<file path="src/rtl/ahb_lite_master.sv">
// AHB-Lite single-master command engine: word-sized incrementing bursts with pipelined address/data phases.
// Macro AHB_MST_FIXED_BURST_EN selects fixed-length INCR4/8/16 hburst encodings for aligned commands.
module ahb_lite_master #(
  parameter int ADDR_WIDTH = 32,
  parameter int DATA_WIDTH = 32,
  parameter int MAX_LEN    = 16
) (
  input  logic                  hclk_i,
  input  logic                  hrst_n_i,
  input  logic                  cmd_valid_i,
  output logic                  cmd_ready_o,
  input  logic                  cmd_write_i,
  input  logic [ADDR_WIDTH-1:0] cmd_addr_i,
  input  logic [4:0]            cmd_len_i,
  input  logic [DATA_WIDTH-1:0] wdata_i,
  input  logic                  wdata_valid_i,
  output logic                  wdata_ready_o,
  output logic [DATA_WIDTH-1:0] rdata_o,
  output logic                  rdata_valid_o,
  output logic                  done_o,
  output logic                  err_o,
  output logic [ADDR_WIDTH-1:0] haddr_o,
  output logic [1:0]            htrans_o,
  output logic                  hwrite_o,
  output logic [2:0]            hsize_o,
  output logic [2:0]            hburst_o,
  output logic [3:0]            hprot_o,
  output logic                  hmasterlock_o,
  output logic [3:0]            hstrb_o,
  output logic [DATA_WIDTH-1:0] hwdata_o,
  input  logic [DATA_WIDTH-1:0] hrdata_i,
  input  logic                  hready_i,
  input  logic                  hresp_i
);

  // state | meaning
  // IDLE  | waiting for a command, cmd_ready_o high
  // ADDR  | issuing address beats (data phase of the previous beat may overlap)
  // DATA  | all address beats accepted, waiting on the final data phase
  // ERR   | error response seen, waiting for its second cycle
  typedef enum logic [1:0] {S_IDLE, S_ADDR, S_DATA, S_ERR} state_t;

  localparam logic [1:0] TR_IDLE   = 2'b00;
  localparam logic [1:0] TR_BUSY   = 2'b01;
  localparam logic [1:0] TR_NONSEQ = 2'b10;
  localparam logic [1:0] TR_SEQ    = 2'b11;

  localparam logic [2:0] BURST_SINGLE = 3'b000;
  localparam logic [2:0] BURST_INCR   = 3'b001;
`ifdef AHB_MST_FIXED_BURST_EN
  localparam logic [2:0] BURST_INCR4  = 3'b011;
  localparam logic [2:0] BURST_INCR8  = 3'b101;
  localparam logic [2:0] BURST_INCR16 = 3'b111;
`endif

  localparam logic [4:0] LEN_MAX = 5'(MAX_LEN);

  state_t                 state_q, state_d;
  logic [ADDR_WIDTH-1:0]  addr_q, addr_d;
  logic                   write_q, write_d;
  logic [2:0]             burst_q, burst_d;
  logic [4:0]             rem_q, rem_d;
  logic                   first_q, first_d;
  logic                   hold_q, hold_d;
  logic                   dphase_q, dphase_d;
  logic [DATA_WIDTH-1:0]  hwdata_q, hwdata_d;
  logic [DATA_WIDTH-1:0]  rdata_q, rdata_d;
  logic                   rvalid_q, rvalid_d;
  logic                   done_q, done_d;
  logic                   err_q, err_d;

  logic [4:0]             len_c;
  logic [2:0]             burst_c;
  logic                   beat_valid;
  logic                   beat_acc;
  logic                   dp_done;
  logic                   dp_err;
  logic                   unused_addr_lsb;

  assign unused_addr_lsb = ^cmd_addr_i[1:0];

  always_comb begin
    if (cmd_len_i == 5'd0) begin
      len_c = 5'd1;
    end else if (cmd_len_i > LEN_MAX) begin
      len_c = LEN_MAX;
    end else begin
      len_c = cmd_len_i;
    end
  end

  always_comb begin
    burst_c = BURST_INCR;
    if (len_c == 5'd1) begin
      burst_c = BURST_SINGLE;
    end
`ifdef AHB_MST_FIXED_BURST_EN
    else if (len_c == 5'd4 && cmd_addr_i[3:2] == 2'b00) begin
      burst_c = BURST_INCR4;
    end else if (len_c == 5'd8 && cmd_addr_i[4:2] == 3'b000) begin
      burst_c = BURST_INCR8;
    end else if (len_c == 5'd16 && cmd_addr_i[5:2] == 4'b0000) begin
      burst_c = BURST_INCR16;
    end
`endif
  end

  // A write beat already on the bus stays issued through wait states even if the source drops valid.
  assign beat_valid = (state_q == S_ADDR) && (!write_q || hold_q || wdata_valid_i);
  assign beat_acc   = beat_valid && hready_i;
  assign dp_done    = dphase_q && hready_i && !hresp_i;
  assign dp_err     = dphase_q && hresp_i;

  always_comb begin
    htrans_o = TR_IDLE;
    if (beat_valid) begin
      htrans_o = first_q ? TR_NONSEQ : TR_SEQ;
    end else if (state_q == S_ADDR) begin
      htrans_o = first_q ? TR_IDLE : TR_BUSY;
    end
  end

  always_comb begin
    state_d  = state_q;
    addr_d   = addr_q;
    write_d  = write_q;
    burst_d  = burst_q;
    rem_d    = rem_q;
    first_d  = first_q;
    hold_d   = 1'b0;
    dphase_d = dphase_q;
    hwdata_d = hwdata_q;
    rdata_d  = rdata_q;
    rvalid_d = 1'b0;
    done_d   = 1'b0;
    err_d    = 1'b0;

    case (state_q)
      S_IDLE: begin
        if (cmd_valid_i) begin
          addr_d   = {cmd_addr_i[ADDR_WIDTH-1:2], 2'b00};
          write_d  = cmd_write_i;
          burst_d  = burst_c;
          rem_d    = len_c;
          first_d  = 1'b1;
          dphase_d = 1'b0;
          state_d  = S_ADDR;
        end
      end
      S_ADDR, S_DATA: begin
        if (dp_done) begin
          dphase_d = 1'b0;
          if (!write_q) begin
            rdata_d  = hrdata_i;
            rvalid_d = 1'b1;
          end
        end
        if (dp_err) begin
          dphase_d = 1'b0;
          if (hready_i) begin
            state_d = S_IDLE;
            done_d  = 1'b1;
            err_d   = 1'b1;
          end else begin
            state_d = S_ERR;
          end
        end else if (state_q == S_ADDR) begin
          hold_d = beat_valid && !hready_i;
          if (beat_acc) begin
            addr_d   = addr_q + ADDR_WIDTH'(4);
            first_d  = 1'b0;
            rem_d    = rem_q - 5'd1;
            dphase_d = 1'b1;
            if (write_q) begin
              hwdata_d = wdata_i;
            end
            if (rem_q == 5'd1) begin
              state_d = S_DATA;
            end
          end
        end else if (dp_done) begin
          state_d = S_IDLE;
          done_d  = 1'b1;
        end
      end
      S_ERR: begin
        if (hready_i) begin
          state_d = S_IDLE;
          done_d  = 1'b1;
          err_d   = 1'b1;
        end
      end
      default: begin
        state_d = S_IDLE;
      end
    endcase
  end

  always_ff @(posedge hclk_i or negedge hrst_n_i) begin
    if (!hrst_n_i) begin
      state_q  <= S_IDLE;
      addr_q   <= '0;
      write_q  <= 1'b0;
      burst_q  <= BURST_SINGLE;
      rem_q    <= 5'd0;
      first_q  <= 1'b0;
      hold_q   <= 1'b0;
      dphase_q <= 1'b0;
      hwdata_q <= '0;
      rdata_q  <= '0;
      rvalid_q <= 1'b0;
      done_q   <= 1'b0;
      err_q    <= 1'b0;
    end else begin
      state_q  <= state_d;
      addr_q   <= addr_d;
      write_q  <= write_d;
      burst_q  <= burst_d;
      rem_q    <= rem_d;
      first_q  <= first_d;
      hold_q   <= hold_d;
      dphase_q <= dphase_d;
      hwdata_q <= hwdata_d;
      rdata_q  <= rdata_d;
      rvalid_q <= rvalid_d;
      done_q   <= done_d;
      err_q    <= err_d;
    end
  end

  assign cmd_ready_o   = hrst_n_i && (state_q == S_IDLE);
  assign wdata_ready_o = beat_acc && write_q;
  assign rdata_o       = rdata_q;
  assign rdata_valid_o = rvalid_q;
  assign done_o        = done_q;
  assign err_o         = err_q;
  assign haddr_o       = addr_q;
  assign hwrite_o      = write_q;
  assign hsize_o       = 3'b010;
  assign hburst_o      = burst_q;
  assign hprot_o       = 4'b0011;
  assign hmasterlock_o = 1'b0;
  assign hstrb_o       = write_q ? 4'hF : 4'h0;
  assign hwdata_o      = hwdata_q;

endmodule
</file>
<file path="config.mk">
export PLATFORM = ihp-sg13g2
export DESIGN_NAME = ahb_lite_master
export DESIGN_NICKNAME = d
export VERILOG_FILES = /design/src/rtl/ahb_lite_master.sv
export SDC_FILE = /design/constraint.sdc
export NUM_CORES = 1
export LEC_CHECK = 0
export ABC_AREA = 1
export BUFFER_PORTS_ARGS = -buffer_cell sg13g2_buf_2
export CORE_ASPECT_RATIO = 2
export CORE_MARGIN = 20
export CORE_UTILIZATION = 40
export CTS_CLUSTER_SIZE = 5
export DETAILED_ROUTE_END_ITERATION = 10
export PLACE_DENSITY = 0.68
export SYNTH_ARGS = -nofsm -noshare
export SYNTH_HDL_FRONTEND = slang
export SYNTH_SLANG_ARGS = --single-unit
</file>
<file path="constraint.sdc">
create_clock -name hclk_i -period 2.56 [get_ports hclk_i]
set_clock_uncertainty 0.1 [all_clocks]
set_input_delay 0.128 -clock hclk_i [delete_from_list [all_inputs] [get_ports hclk_i]]
set_output_delay 0.128 -clock hclk_i [all_outputs]
set_load 0.01 [all_outputs]
</file>
# Yosys cells after proc, flatten, opt, wreduce, memory -nomap -nowiden

Index checks and enable logic that the tools add are counted.

Multiplexer cells: 51
Eq/ne operators: 13
Reductions and logical operators: 23
Add/subtract/negate cells: 2
Bitwise logic cells: 2
Magnitude comparators: 1

Operator list:

| kind                                                                | number |
|---|---|
| 32-bit two-way mux                                                  | 4 |
| 32-bit case mux with 2 select lines                                 | 1 |
| 32-bit by 3-bit adder with 32-bit output (second input constant)    | 1 |
| 5-bit two-way mux                                                   | 6 |
| 1-bit two-way mux                                                   | 24 |
| 2-bit two-way mux                                                   | 9 |
| 5-bit AND reduction                                                 | 3 |
| 4-bit != test (second input constant)                               | 3 |
| 5-bit by 1-bit == test with 1-bit output (second input constant)    | 2 |
| 2-bit != test (second input constant)                               | 5 |
| 5-bit case mux with 2 select lines                                  | 1 |
| 1-bit logical AND                                                   | 8 |
| 1-bit case mux with 2 select lines                                  | 4 |
| 2-bit case mux with 3 select lines                                  | 1 |
| 5-bit greater-than comparator (second input constant)               | 1 |
| 5-bit zero test                                                     | 1 |
| 5-bit by 1-bit subtractor with 5-bit output (second input constant) | 1 |
| 2-bit == test (second input constant)                               | 2 |
| 4-bit two-way mux                                                   | 1 |
| 2-bit AND reduction                                                 | 2 |
| 1-bit zero test                                                     | 3 |
| 3-bit AND reduction                                                 | 1 |
| 2-bit by 1-bit == test with 1-bit output (second input constant)    | 1 |
| 2-bit zero test                                                     | 1 |
| other kinds (4)                                                     | 6 |

Word-level logic and storage cells: 105
Register bits after elaboration: 113
Input bits: 108

# Depth between registers and ports, before layout

Gate-level depths: netlist (run 1).

Depth in word-level cells: 9
Gate-level depth with buffers: 14
Gate-level depth less buffers: 14

# Worst setup path before layout (run 1)

OpenSTA, ideal clock, no wires.

Path kind: reg2reg
Start: register addr_q[4] (netlist: haddr_o[4])
End: register addr_q[31] (netlist: haddr_o[31])
Arrival: 1877 ps
Period minus slack after synthesis: 2096 ps
Stages on the path, launching flop included: 15
Required time: 2341 ps
Slack: 464 ps
Cells stage by stage: dfrbpq_1 > inv_1 > nor3_2 > nand4_1 > nor3_2 > nand4_1 > nor3_2 > nand3_1 > nor3_2 > nand3_1 > nor3_2 > nand2_2 > nand2_1 > nand3_1 > nand2_1

Longest elaborated chain between the ends: 5

Ends and longest elaborated chain:

| what                                     | RTL line | source |
|---|---|---|
| start: declaration                       | 59       | `logic [ADDR_WIDTH-1:0] addr_q, addr_d;` |
| start signal: assignment                 | 216      | `addr_q <= addr_d;` |
| 32-bit by 3-bit adder with 32-bit output | 170      | `addr_d = addr_q + ADDR_WIDTH'(4);` |
| 32-bit two-way mux                       | 169      | `if (beat_acc) begin` |
| 32-bit two-way mux                       | 167      | `end else if (state_q == S_ADDR) begin` |
| 32-bit two-way mux                       | 158      | `if (dp_err) begin` |
| 32-bit case mux with 2 select lines      | 138      | `case (state_q)` |

Every way passes these cells. The select of a mux whose other input is x is not followed.
A chain may end at the register's enable or synchronous reset.

# Worst setup path in the final report (run 1)

Start: register addr_q[3] (netlist: haddr_o[3])
End: register addr_q[31] (netlist: haddr_o[31])

The elaborated chain is that of the path after synthesis.

==> results.md, run 1 <==
* Total power at 7.39 mW
* Syn Inst Count at 477
* Vias in the first global route at roughly 5100
* Cell depth of the worst hold path at 4
* Fin. Hold Viols at 0
* Global-route wire length before repair at 39800 um
* Busiest grt layer: Metal2
* Crit path required time at 2.63 ns
* Top delay family on crit path: simple AND/OR/NAND/NOR gates
* Max_slew headroom at 84.5%
* Pwr Density at 546 nW/um^2
* Taps Inserted at 0
* Layout area overhead at 50.1%
* Setup WS pre-CTS at 0.248 ns
* Failing checks: fanout limit
* Syn Std Cell Area at 9020 um^2
* HPWL Detailed at 19500 um
* Skew-Pair Late Insertion Delay at 0.29 ns
* Antenna diodes at 0
* Total CTS buffers at 17
* Antenna-violating nets left at 0
* CP dominant cell by count: nor3_2
* Die H at 252 um
* Worst hold-check path type: in2reg
* Die area at 36900 um^2
* Final setup viols at 0
* Metal3 GRT Util at 15.9%
* Synth Area per Inst at 18.9 um^2
* Distinct cells, synth at 26
* Chip width at 146 um
* GR Util All Layers at approximately a tenth
* Commonest non-fill, non-tap cell in the layout: buf_2
* Seq/Total Area, Yosys at approximately three fifths
* DRT iter0 DRCs at between 200 and 300
* Hold Slack at 0.0335 ns
* Tmin final at around 2.3 ns
* Metal4 GRT Util at less than 1%
* Achievable clock frequency at 434 MHz
* Worst path bufs/invs at 2
* Antenna violations before repair at 0
* Clock transition at path regs at 0.03 ns
* Post-synthesis register bit count at 109
* Core Rows at 55
* Initial DRT Pass Iterations at 4
* Worst-path cell chain: nand2_2, nor3_2, nand4_1, buf_1, nor3_2, nand4_1, nor3_2, nand3_1, nor3_2, nand3_1, buf_4, nor3_2, nand2_2, nand2_1, nand3_1, nand2_1
* Critical path type: reg2reg
* Synth Warn # at 1
* Starting Density at 41.1%
* CP Depth at 16
* Crit-path max FO at 4
* CTS resizes at 0
* Most frequent cells in the layout: buf_2, dfrbpq_1, dlygate4sd3_1, mux2_1, nand2_1
* Io pins at about 230
* Status: finished with violations
* WL/cell at 32.4 um
* Post-layout util at between 60 and 70%
* CTS tree: built
* Leak Pwr at approximately 670 nW
* # nets final at 939
* Metal2 Usage GRT at between 20% and 30%
* Depth of the most critical reg-to-reg path at 16
* CP max stage delay at 0.22 ns
* H-tree levels at 4
* Worst-margin pin slew at 0.389 ns
* GR Overflow Total at 0
* Critical path endpoint category: register
* Setup slack, reg-to-reg at 0.25 ns
* Root Driver: buf_8
* Max-fanout violation count at 1
* Core area at ~22000 um^2
* Largest net degree at the start of global routing at 17
* Vias/cell at 5.79
* Worst path slowest cell: dfrbpq_1
* Crit path DAT at 2.38 ns
* Crit path setup slack, layout at about 0.25 ns
* Clock buffer depth at 2
* Total negative slack at 0 ns
* Unrepaired setup endpoints after global routing: no
* Post-route DRC at 0
* Drt total wl at ~27000 um
* GPL Wtd Cong at about 0.6
* Worst vdd ir at 0.00497 V
* Fin crit share at 90.1%
* Max-cap violations at 0
* Layout cell share with drive strength beyond 1 at ~29%
* Clock sink count at 109
* PortBufs at between 200 and 250
* Crit start category: register
* Final Max Tran Viols at 0
* Via count at 4820
[what timing repair did]
| action | 4_1_cts | 5_1_grt |
|---|---|---|
| hold endpoints to repair | 103 | 0 |
| hold buffers | 102 | 0 |
| endpoints found under the setup margin | 0 | 4 |
| setup buffers | 0 | 2 |
[power by group]
part | internal (mW) | switching (mW) | total [mW]
Clock | 0.939 | 0.498 | 1.44
Combinational | 1.05 | 1.13 | 2.18
Sequential | 3.40 | 0.367 | 3.77
[worst reg2reg max path, stage delays in order (launching register included)]
cell      delay (ns)
dfrbpq_1        0.22
nand2_2         0.09
nor3_2          0.14
nand4_1         0.11
buf_1           0.18
nor3_2          0.11
nand4_1         0.15
nor3_2          0.15
nand3_1         0.19
nor3_2          0.14
nand3_1         0.13
buf_4           0.11
nor3_2          0.13
nand2_2         0.08
nand2_1         0.04
nand3_1         0.07
nand2_1         0.04
[cell usage after synthesis]
library cell  instances  area, um^2
inv_1                43         234
a21oi_1              11        99.8
dfrbpq_1            109        5340
nor2b_1               4        36.3
xor2_1                1        14.5
a21o_1                3        38.1
o21ai_1              28         254
nand4_1               2        21.8
a221oi_1              2        29.0
nand2_1              56         406
tiehi                 1        7.26
nor3_2                5        81.6
xnor2_1               3        43.5
buf_1                35         254
nand3b_1              1        12.7
or3_1                 1        12.7
tielo                 1        7.26
nor2_2                1        10.9
nor2_1               40         290
and2_1                3        27.2
a22oi_1              33         358
mux2_1               64        1160
nor3_1                5        45.4
nand2_2               2        21.8
nand3_1              14         127
nand2b_1              9        81.6
[metrics by stage]
step / instances / instance area (um^2)
2_1_floorplan: 487 / 9090
3_3_place_gp: 708 / 11100
3_5_place_dp: 708 / 11100
4_1_cts: 830 / 13500
5_1_grt: 832 / 13500
6_report: 832 / 13500
[final timing paths]
check	start	to
setup / recovery	haddr_o[3]	haddr_o[31]
hold / removal	cmd_len_i[0]	rem_q[0]
setup reg to reg	haddr_o[3]	haddr_o[31]
hold reg to reg	rem_q[4]	rem_q[4]
max in group asynchronous	hrst_n_i	hwdata_o[3]
min in group asynchronous	hrst_n_i	rdata_o[30]
[sequential cells by signal, indices dropped and copies added (netlist names)]
register	count
done_o	1
dphase_q	1
err_o	1
first_q	1
haddr_o	30
hburst_o	1
hold_q	1
hwdata_o	32
hwrite_o	1
rdata_o	32
rdata_valid_o	1
rem_q	5
state_q	2
[layout make-up]
class	count	area, um^2
fillers	994	8420
flip-flops and latches	109	5340
repair buffers	360	3930
multi-input cells	288	3180
clock buffers	17	749
inverters	43	234
tie cells	12	87.1
clock inverters	3	16.3
[cell families after synthesis]
kind of cell | Yosys count | synth area share [%]
multiplexers | 64 | 12.9
AND/OR/NAND/NOR | 143 | 13.0
AO/OA/AOI/OAI | 77 | 8.64
XOR/XNOR | 4 | 0.644
flip-flops | 109 | 59.2
other | 2 | 0.161
buffers and inverters | 78 | 5.41
[per-layer routing]
| metal | vias up | wire length, um |
|---|---|---|
| Metal3 | 150 | 12800 |
| Metal1 | 2390 | - |
| Metal5 | - | 7 |
| Metal4 | 2 | 922 |
| Metal2 | 2278 | 13200 |
(Power assumes the default switching activity.)
==> run 2: changes to the inputs <==
REMOVE_ABC_BUFFERS = 1   (was default)
==> results.md, run 2 (synthesis results as in run 1) <==
* CTS resizes at 0 (unchanged)
* Final setup viols at 0 (unchanged)
* Part of the power in registers at 51.2% (was 51.0%)
* Max-cap violations at 0 (unchanged)
* Io pins at 227 (unchanged)
* Pint at 5.41 mW (was 5.39 mW)
* Starting Density at 41.1% (unchanged)
* Final Max Tran Viols at 0 (unchanged)
* Crit path required time at 2.64 ns (was 2.63 ns)
* Critical path endpoint category: register (unchanged)
* Fin. Hold Viols at 0 (unchanged)
* Worst path bufs/invs at 1 (was 2)
* Clock buffer depth at 2 (unchanged)
* Taps Inserted at 0 (unchanged)
* Total negative slack at 0 ns (unchanged)
* Reg-to-reg startpoint: haddr_o[3] (unchanged)
* Layout cell share with drive strength beyond 1 at 28.7% (was 28.6%)
* Via count at 4763 (was 4820)
* Placed Area at 11100 um^2 (about the same)
* Root Driver: buf_8 (unchanged)
* Top delay family on crit path: simple AND/OR/NAND/NOR gates (unchanged)
* DP Cell Count at 709 (was 708)
* Antenna violations before repair at 0 (unchanged)
* Worst hold-check path type: in2reg (unchanged)
* WL/cell at 30.0 um (was 32.4 um)
* Setup slack, reg-to-reg at 0.23 ns (was 0.25 ns)
* Clock sink count at 109 (unchanged)
* H-tree levels at 4 (unchanged)
* Pwr Density at 541 nW/um^2 (was 546 nW/um^2)
* Vias/cell at 5.72 (was 5.79)
* Crit start category: register (unchanged)
* Commonest non-fill, non-tap cell in the layout: buf_2 (unchanged)
* Clock power frac at 19.5% (about the same)
* CP dominant cell by count: nor3_2 (unchanged)
* Most frequent cells in the layout: buf_2, dfrbpq_1, dlygate4sd3_1, mux2_1, nand2_1 (unchanged)
* Vias in the first global route at 4968 (was 5077)
* Unrepaired setup endpoints after global routing: no (unchanged)
* Crit-path max FO at 4 (unchanged)
* Max_slew headroom at 86.5% (was 84.5%)
* Layout filler cell count at 1045 (was 994)
* Tmin final at 2.33 ns (was 2.31 ns)
* Antenna-violating nets left at 0 (unchanged)
* Global-route wire length before repair at 37900 um (was 39800 um)
* GR Overflow Total at 0 (unchanged)
* Net Sw Frac at 26.2% (was 27.0%)
* Critical path type: reg2reg (unchanged)
* NetSw at 1.92 mW (was 2.00 mW)
* Cell depth of the worst hold path at 4 (unchanged)
* Drt total wl at 25000 um (was 27000 um)
* PortBufs at 212 (unchanged)
* Worst-path cell chain: nand2_2, nor3_2, nand4_1, buf_2, nor3_2, nand4_1, nor3_2, nand3_1, nor3_2, nand3_1, nor2_2, nand3_1, nand2_1, nand2_1, nand2_1 (was nand2_2, nor3_2, nand4_1, buf_1, nor3_2, nand4_1, nor3_2, nand3_1, nor3_2, nand3_1, buf_4, nor3_2, nand2_2, nand2_1, nand3_1, nand2_1)
* Leak Pwr at 656 nW (was 666 nW)
* Core Rows at 55 (unchanged)
* Achievable clock frequency at 428 MHz (was 434 MHz)
* GR Util All Layers at 9.23% (was 9.80%)
* Max-fanout violation count at 1 (unchanged)
* Design Area, Final at 13500 um^2 (about the same)
* RR Endpoint: haddr_o[29] (was haddr_o[31])
* Layout area overhead at 50.2% (was 50.1%)
* Setup WS pre-CTS at 0.171 ns (was 0.248 ns)
* Die H at 252 um (unchanged)
* Non-Filler Instances at 833 (was 832)
* Comb pwr share at 29.3% (was 29.5%)
* Worst-margin pin slew at 0.339 ns (was 0.389 ns)
* Initial DRT Pass Iterations at 4 (unchanged)
* # nets final at 940 (was 939)
* Failing checks: fanout limit (unchanged)
* Hold Path End: rem_q[0] (unchanged)
* CP max stage delay at 0.23 ns (was 0.22 ns)
* Crit path setup slack, layout at 0.225 ns (was 0.254 ns)
* Worst path slowest cell: nand3_1 (was dfrbpq_1)
* Post-route DRC at 0 (unchanged)
* Min-delay src: cmd_len_i[0] (unchanged)
* Depth of the most critical reg-to-reg path at 15 (was 16)
* Largest net degree at the start of global routing at 17 (unchanged)
* Die area at 36900 um^2 (unchanged)
* Skew-Pair Late Insertion Delay at 0.29 ns (about the same)
* CTS tree: built (unchanged)
* HPWL Detailed at 18500 um (was 19500 um)
* Worst vdd ir at 0.00557 V (was 0.00497 V)
* Total CTS buffers at 17 (unchanged)
* Core area at 22000 um^2 (unchanged)
* Antenna diodes at 0 (unchanged)
* DRT iter0 DRCs at 191 (was 289)
* Total power at 7.32 mW (was 7.39 mW)
* GPL Wtd Cong at 0.598 (was 0.612)
* Fin crit share at 91.2% (was 90.1%)
* Crit path DAT at 2.41 ns (was 2.38 ns)
* Clock transition at path regs at 0.03 ns (about the same)
* Status: finished with violations (unchanged)
* Chip width at 146 um (unchanged)
[run 2: repair_timing]
item                                   4_1_cts  5_1_grt
endpoints found under the hold margin      101        0
hold buffers                               101        0
setup buffers                                0        3
setup endpoints to repair                    0        4
[run 2: worst max path at each step]
stage / depth (start not counted) / start / endpoint
after CTS: 14 / haddr_o[3] / haddr_o[29]
final: 15 / haddr_o[3] / haddr_o[29]
after detailed placement: 14 / haddr_o[4] / haddr_o[29]
after floorplan: 7 / hwrite_o / hwdata_o[0]
after global placement: 14 / haddr_o[3] / haddr_o[31]
after global routing: 15 / haddr_o[3] / haddr_o[31]
[run 2: worst register-to-register path, stage by stage, from the launching register on]
cell and delay (ns):
dfrbpq_1 0.21, nand2_2 0.09, nor3_2 0.10, nand4_1 0.11
buf_2 0.11, nor3_2 0.08, nand4_1 0.17, nor3_2 0.19
nand3_1 0.22, nor3_2 0.16, nand3_1 0.23, nor2_2 0.13
nand3_1 0.17, nand2_1 0.07, nand2_1 0.05, nand2_1 0.04
[run 2: metal layers]
layer	GRT usage (%)	part of all wire (%)	wire length [um]	vias up
Metal1	-	-	-	2390
Metal2	23.6	53	13200	2256
Metal3	14.2	45	11300	117
Metal4	0.135	2.1	527	0
Metal5	0	0	0	-
[run 2: stage by stage]
step / utilization, % / hold WS (ns)
after floorplan: - / 0.0867
after global placement: 50.6 / 0.182
after detailed placement: 50.6 / 0.183
after CTS: 61.6 / 0.0136
after global routing: 61.7 / 0.0270
final: 61.7 / 0.0313
[run 2: layout make-up]
| type | count | area [um^2] | area share, % |
|---|---|---|---|
| tie cells | 12 | 87.1 | 0.643 |
| repair buffers | 361 | 3940 | 29.1 |
| clock buffers | 17 | 749 | 5.53 |
| flip-flops and latches | 109 | 5340 | 39.4 |
| inverters | 43 | 234 | 1.73 |
| multi-input cells | 288 | 3180 | 23.4 |
| clock inverters | 3 | 16.3 | 0.121 |
[run 2: power by group through the flow]
stage / Combinational (mW) / Sequential [mW] / Clock (mW)
after floorplan: 0.911 / 3.84 / 0
after detailed placement: 2.03 / 3.76 / 0
final: 2.14 / 3.75 / 1.43
after CTS: 2.14 / 3.75 / 1.45
after global placement: 2.00 / 3.73 / 0
after global routing: 2.36 / 3.83 / 1.51
==> run 3: changes to the inputs <==
CELL_PAD_IN_SITES_DETAIL_PLACEMENT = 0   (was default)
CELL_PAD_IN_SITES_GLOBAL_PLACEMENT = 1   (was default)
CORE_UTILIZATION = 38   (was 40)
PLACE_DENSITY = default   (was 0.68)
PLACE_DENSITY_LB_ADDON = 0.1   (was default)
==> results.md, run 3 (synthesis results as in run 1) <==
* Layout area overhead at 50.0% (was 50.2%)
* Post-route DRC at 0 (unchanged)
* GR Util All Layers at 8.59% (was 9.23%)
* Core area at 23000 um^2 (was 22000 um^2)
* Crit-path max FO at 4 (unchanged)
* Layout cell share with drive strength beyond 1 at 28.5% (was 28.7%)
* Worst hold-check path type: in2reg (unchanged)
* Clock sink count at 109 (unchanged)
* Achievable clock frequency at 438 MHz (was 428 MHz)
* GPL Wtd Cong at 0.562 (was 0.598)
* DRT iter0 DRCs at 163 (was 191)
* Total CTS buffers at 17 (unchanged)
* Most frequent cells in the layout: buf_2, dfrbpq_1, dlygate4sd3_1, mux2_1, nand2_1 (unchanged)
* Largest net degree at the start of global routing at 17 (unchanged)
* HPWL Detailed at 18600 um (was 18500 um)
* Via count at 4609 (was 4763)
* Chip width at 149 um (was 146 um)
* Drt total wl at 24400 um (was 25000 um)
* Crit start category: register (unchanged)
* Die area at 38400 um^2 (was 36900 um^2)
* Critical path type: reg2reg (unchanged)
* Vias/cell at 5.54 (was 5.72)
* Max-fanout violation count at 1 (unchanged)
* Tmin final at 2.28 ns (was 2.33 ns)
* GR Overflow Total at 0 (unchanged)
* Initial DRT Pass Iterations at 4 (unchanged)
* Pwr Density at 539 nW/um^2 (was 541 nW/um^2)
* Antenna violations before repair at 0 (unchanged)
* Max_slew headroom at 85.8% (was 86.5%)
* Skew-Pair Late Insertion Delay at 0.30 ns (was 0.29 ns)
* Setup Fix Bufs, Post-CTS at 0 (unchanged)
* Crit path DAT at 2.36 ns (was 2.41 ns)
* Taps Inserted at 0 (unchanged)
* Cts hold-fix bufs at 102 (was 101)
* Commonest non-fill, non-tap cell in the layout: buf_2 (unchanged)
* Clock buffer depth at 2 (unchanged)
* Failing checks: fanout limit (unchanged)
* Design Area, Final at 13500 um^2 (about the same)
* Status: finished with violations (unchanged)
* WL/cell at 29.3 um (was 30.0 um)
* Critical path endpoint category: register (unchanged)
* Worst vdd ir at 0.00456 V (was 0.00557 V)
* Worst-margin pin slew at 0.356 ns (was 0.339 ns)
* Crit path setup slack, layout at 0.279 ns (was 0.225 ns)
* Clock transition at path regs at 0.03 ns (about the same)
* Antenna-violating nets left at 0 (unchanged)
* Antenna diodes at 0 (unchanged)
* Hold Slack at 0.0361 ns (was 0.0313 ns)
* Unrepaired setup endpoints after global routing: no (unchanged)
* CTS resizes at 0 (unchanged)
* Root Driver: buf_8 (unchanged)
* Vias in the first global route at 4951 (was 4968)
* Crit path required time at 2.64 ns (about the same)
* Io pins at 227 (unchanged)
* Fin. Hold Viols at 0 (unchanged)
* Global-route wire length before repair at 36300 um (was 37900 um)
* Setup WS pre-CTS at 0.269 ns (was 0.171 ns)
* Final setup viols at 0 (unchanged)
* Fin crit share at 89.1% (was 91.2%)
* Final Max Tran Viols at 0 (unchanged)
* Max-cap violations at 0 (unchanged)
* Starting Density at 39.3% (was 41.1%)
* Core Rows at 56 (was 55)
* # nets final at 939 (was 940)
* Leak Pwr at 710 nW (was 656 nW)
* H-tree levels at 4 (unchanged)
* Total power at 7.29 mW (was 7.32 mW)
* PortBufs at 212 (unchanged)
* Placed Area at 11100 um^2 (about the same)
* CTS tree: built (unchanged)
* Die H at 258 um (was 252 um)
==> run 3: cell count changes in the layout (fill, tap and decap cells not counted) <==
cell | before | now
dlygate4sd3_1 | 101 | 102
buf_2 | 213 | 212
buf_8 | 2 | 1
==> run 3: cell type report <==
class,instances,area (um^2)
timing repair buffer,360,3920
tie,12,87.1
inverter,43,234
fill,1178,9440
multi-input combinational,288,3180
clock buffer,17,749
sequential,109,5340
clock inverter,3,16.3
==> run 3: path summary, 6_finish.rpt <==
| kind | start | to | slack, ns | cells after the start |
|---|---|---|---|---|
| worst max-delay path | haddr_o[4] | haddr_o[31] | 0.28 | 14 |
| worst min-delay path | hresp_i | err_o | 0.04 | 5 |
| worst max register to register | haddr_o[4] | haddr_o[31] | 0.28 | 14 |
| worst min register to register | rem_q[4] | rem_q[4] | 0.19 | 2 |
| max in group asynchronous | hrst_n_i | hwdata_o[7] | 1.22 | 5 |
| min in group asynchronous | hrst_n_i | haddr_o[10] | 0.34 | 2 |
==> run 3: critical path, cell delays in order, from the launching register on <==
cell and delay, ns:
dfrbpq_1 0.22, inv_1 0.07, nor3_2 0.17, nand4_1 0.18, nor3_2 0.11, nand4_1 0.20
nor3_2 0.16, nand3_1 0.15, nor3_2 0.14, nand3_1 0.17, nor3_2 0.24, nand2_2 0.09
nand2_1 0.05, nand3_1 0.07, nand2_1 0.04
==> run 3: report_power, final <==
group | switching (mW) | total (mW) | internal (mW)
Sequential | 0.339 | 3.74 | 3.40
Clock | 0.486 | 1.43 | 0.939
Combinational | 1.07 | 2.12 | 1.05
==> run 3: metrics by stage <==
step | std cells | TNS, ns | util (%)
floorplan | 452 | -4.99 | -
global placement | 710 | 0 | 48.3
detailed placement | 710 | 0 | 48.3
CTS | 832 | 0 | 58.9
global route | 832 | 0 | 58.9
finish | 832 | 0 | 58.9
==> run 3: metal layers <==
metal | wire, um | global-route usage (%) | vias up
Metal5 | 0 | 0 | -
Metal4 | 549 | 0.0839 | 0
Metal1 | - | - | 2379
Metal3 | 11800 | 14.2 | 81
Metal2 | 12000 | 20.8 | 2149
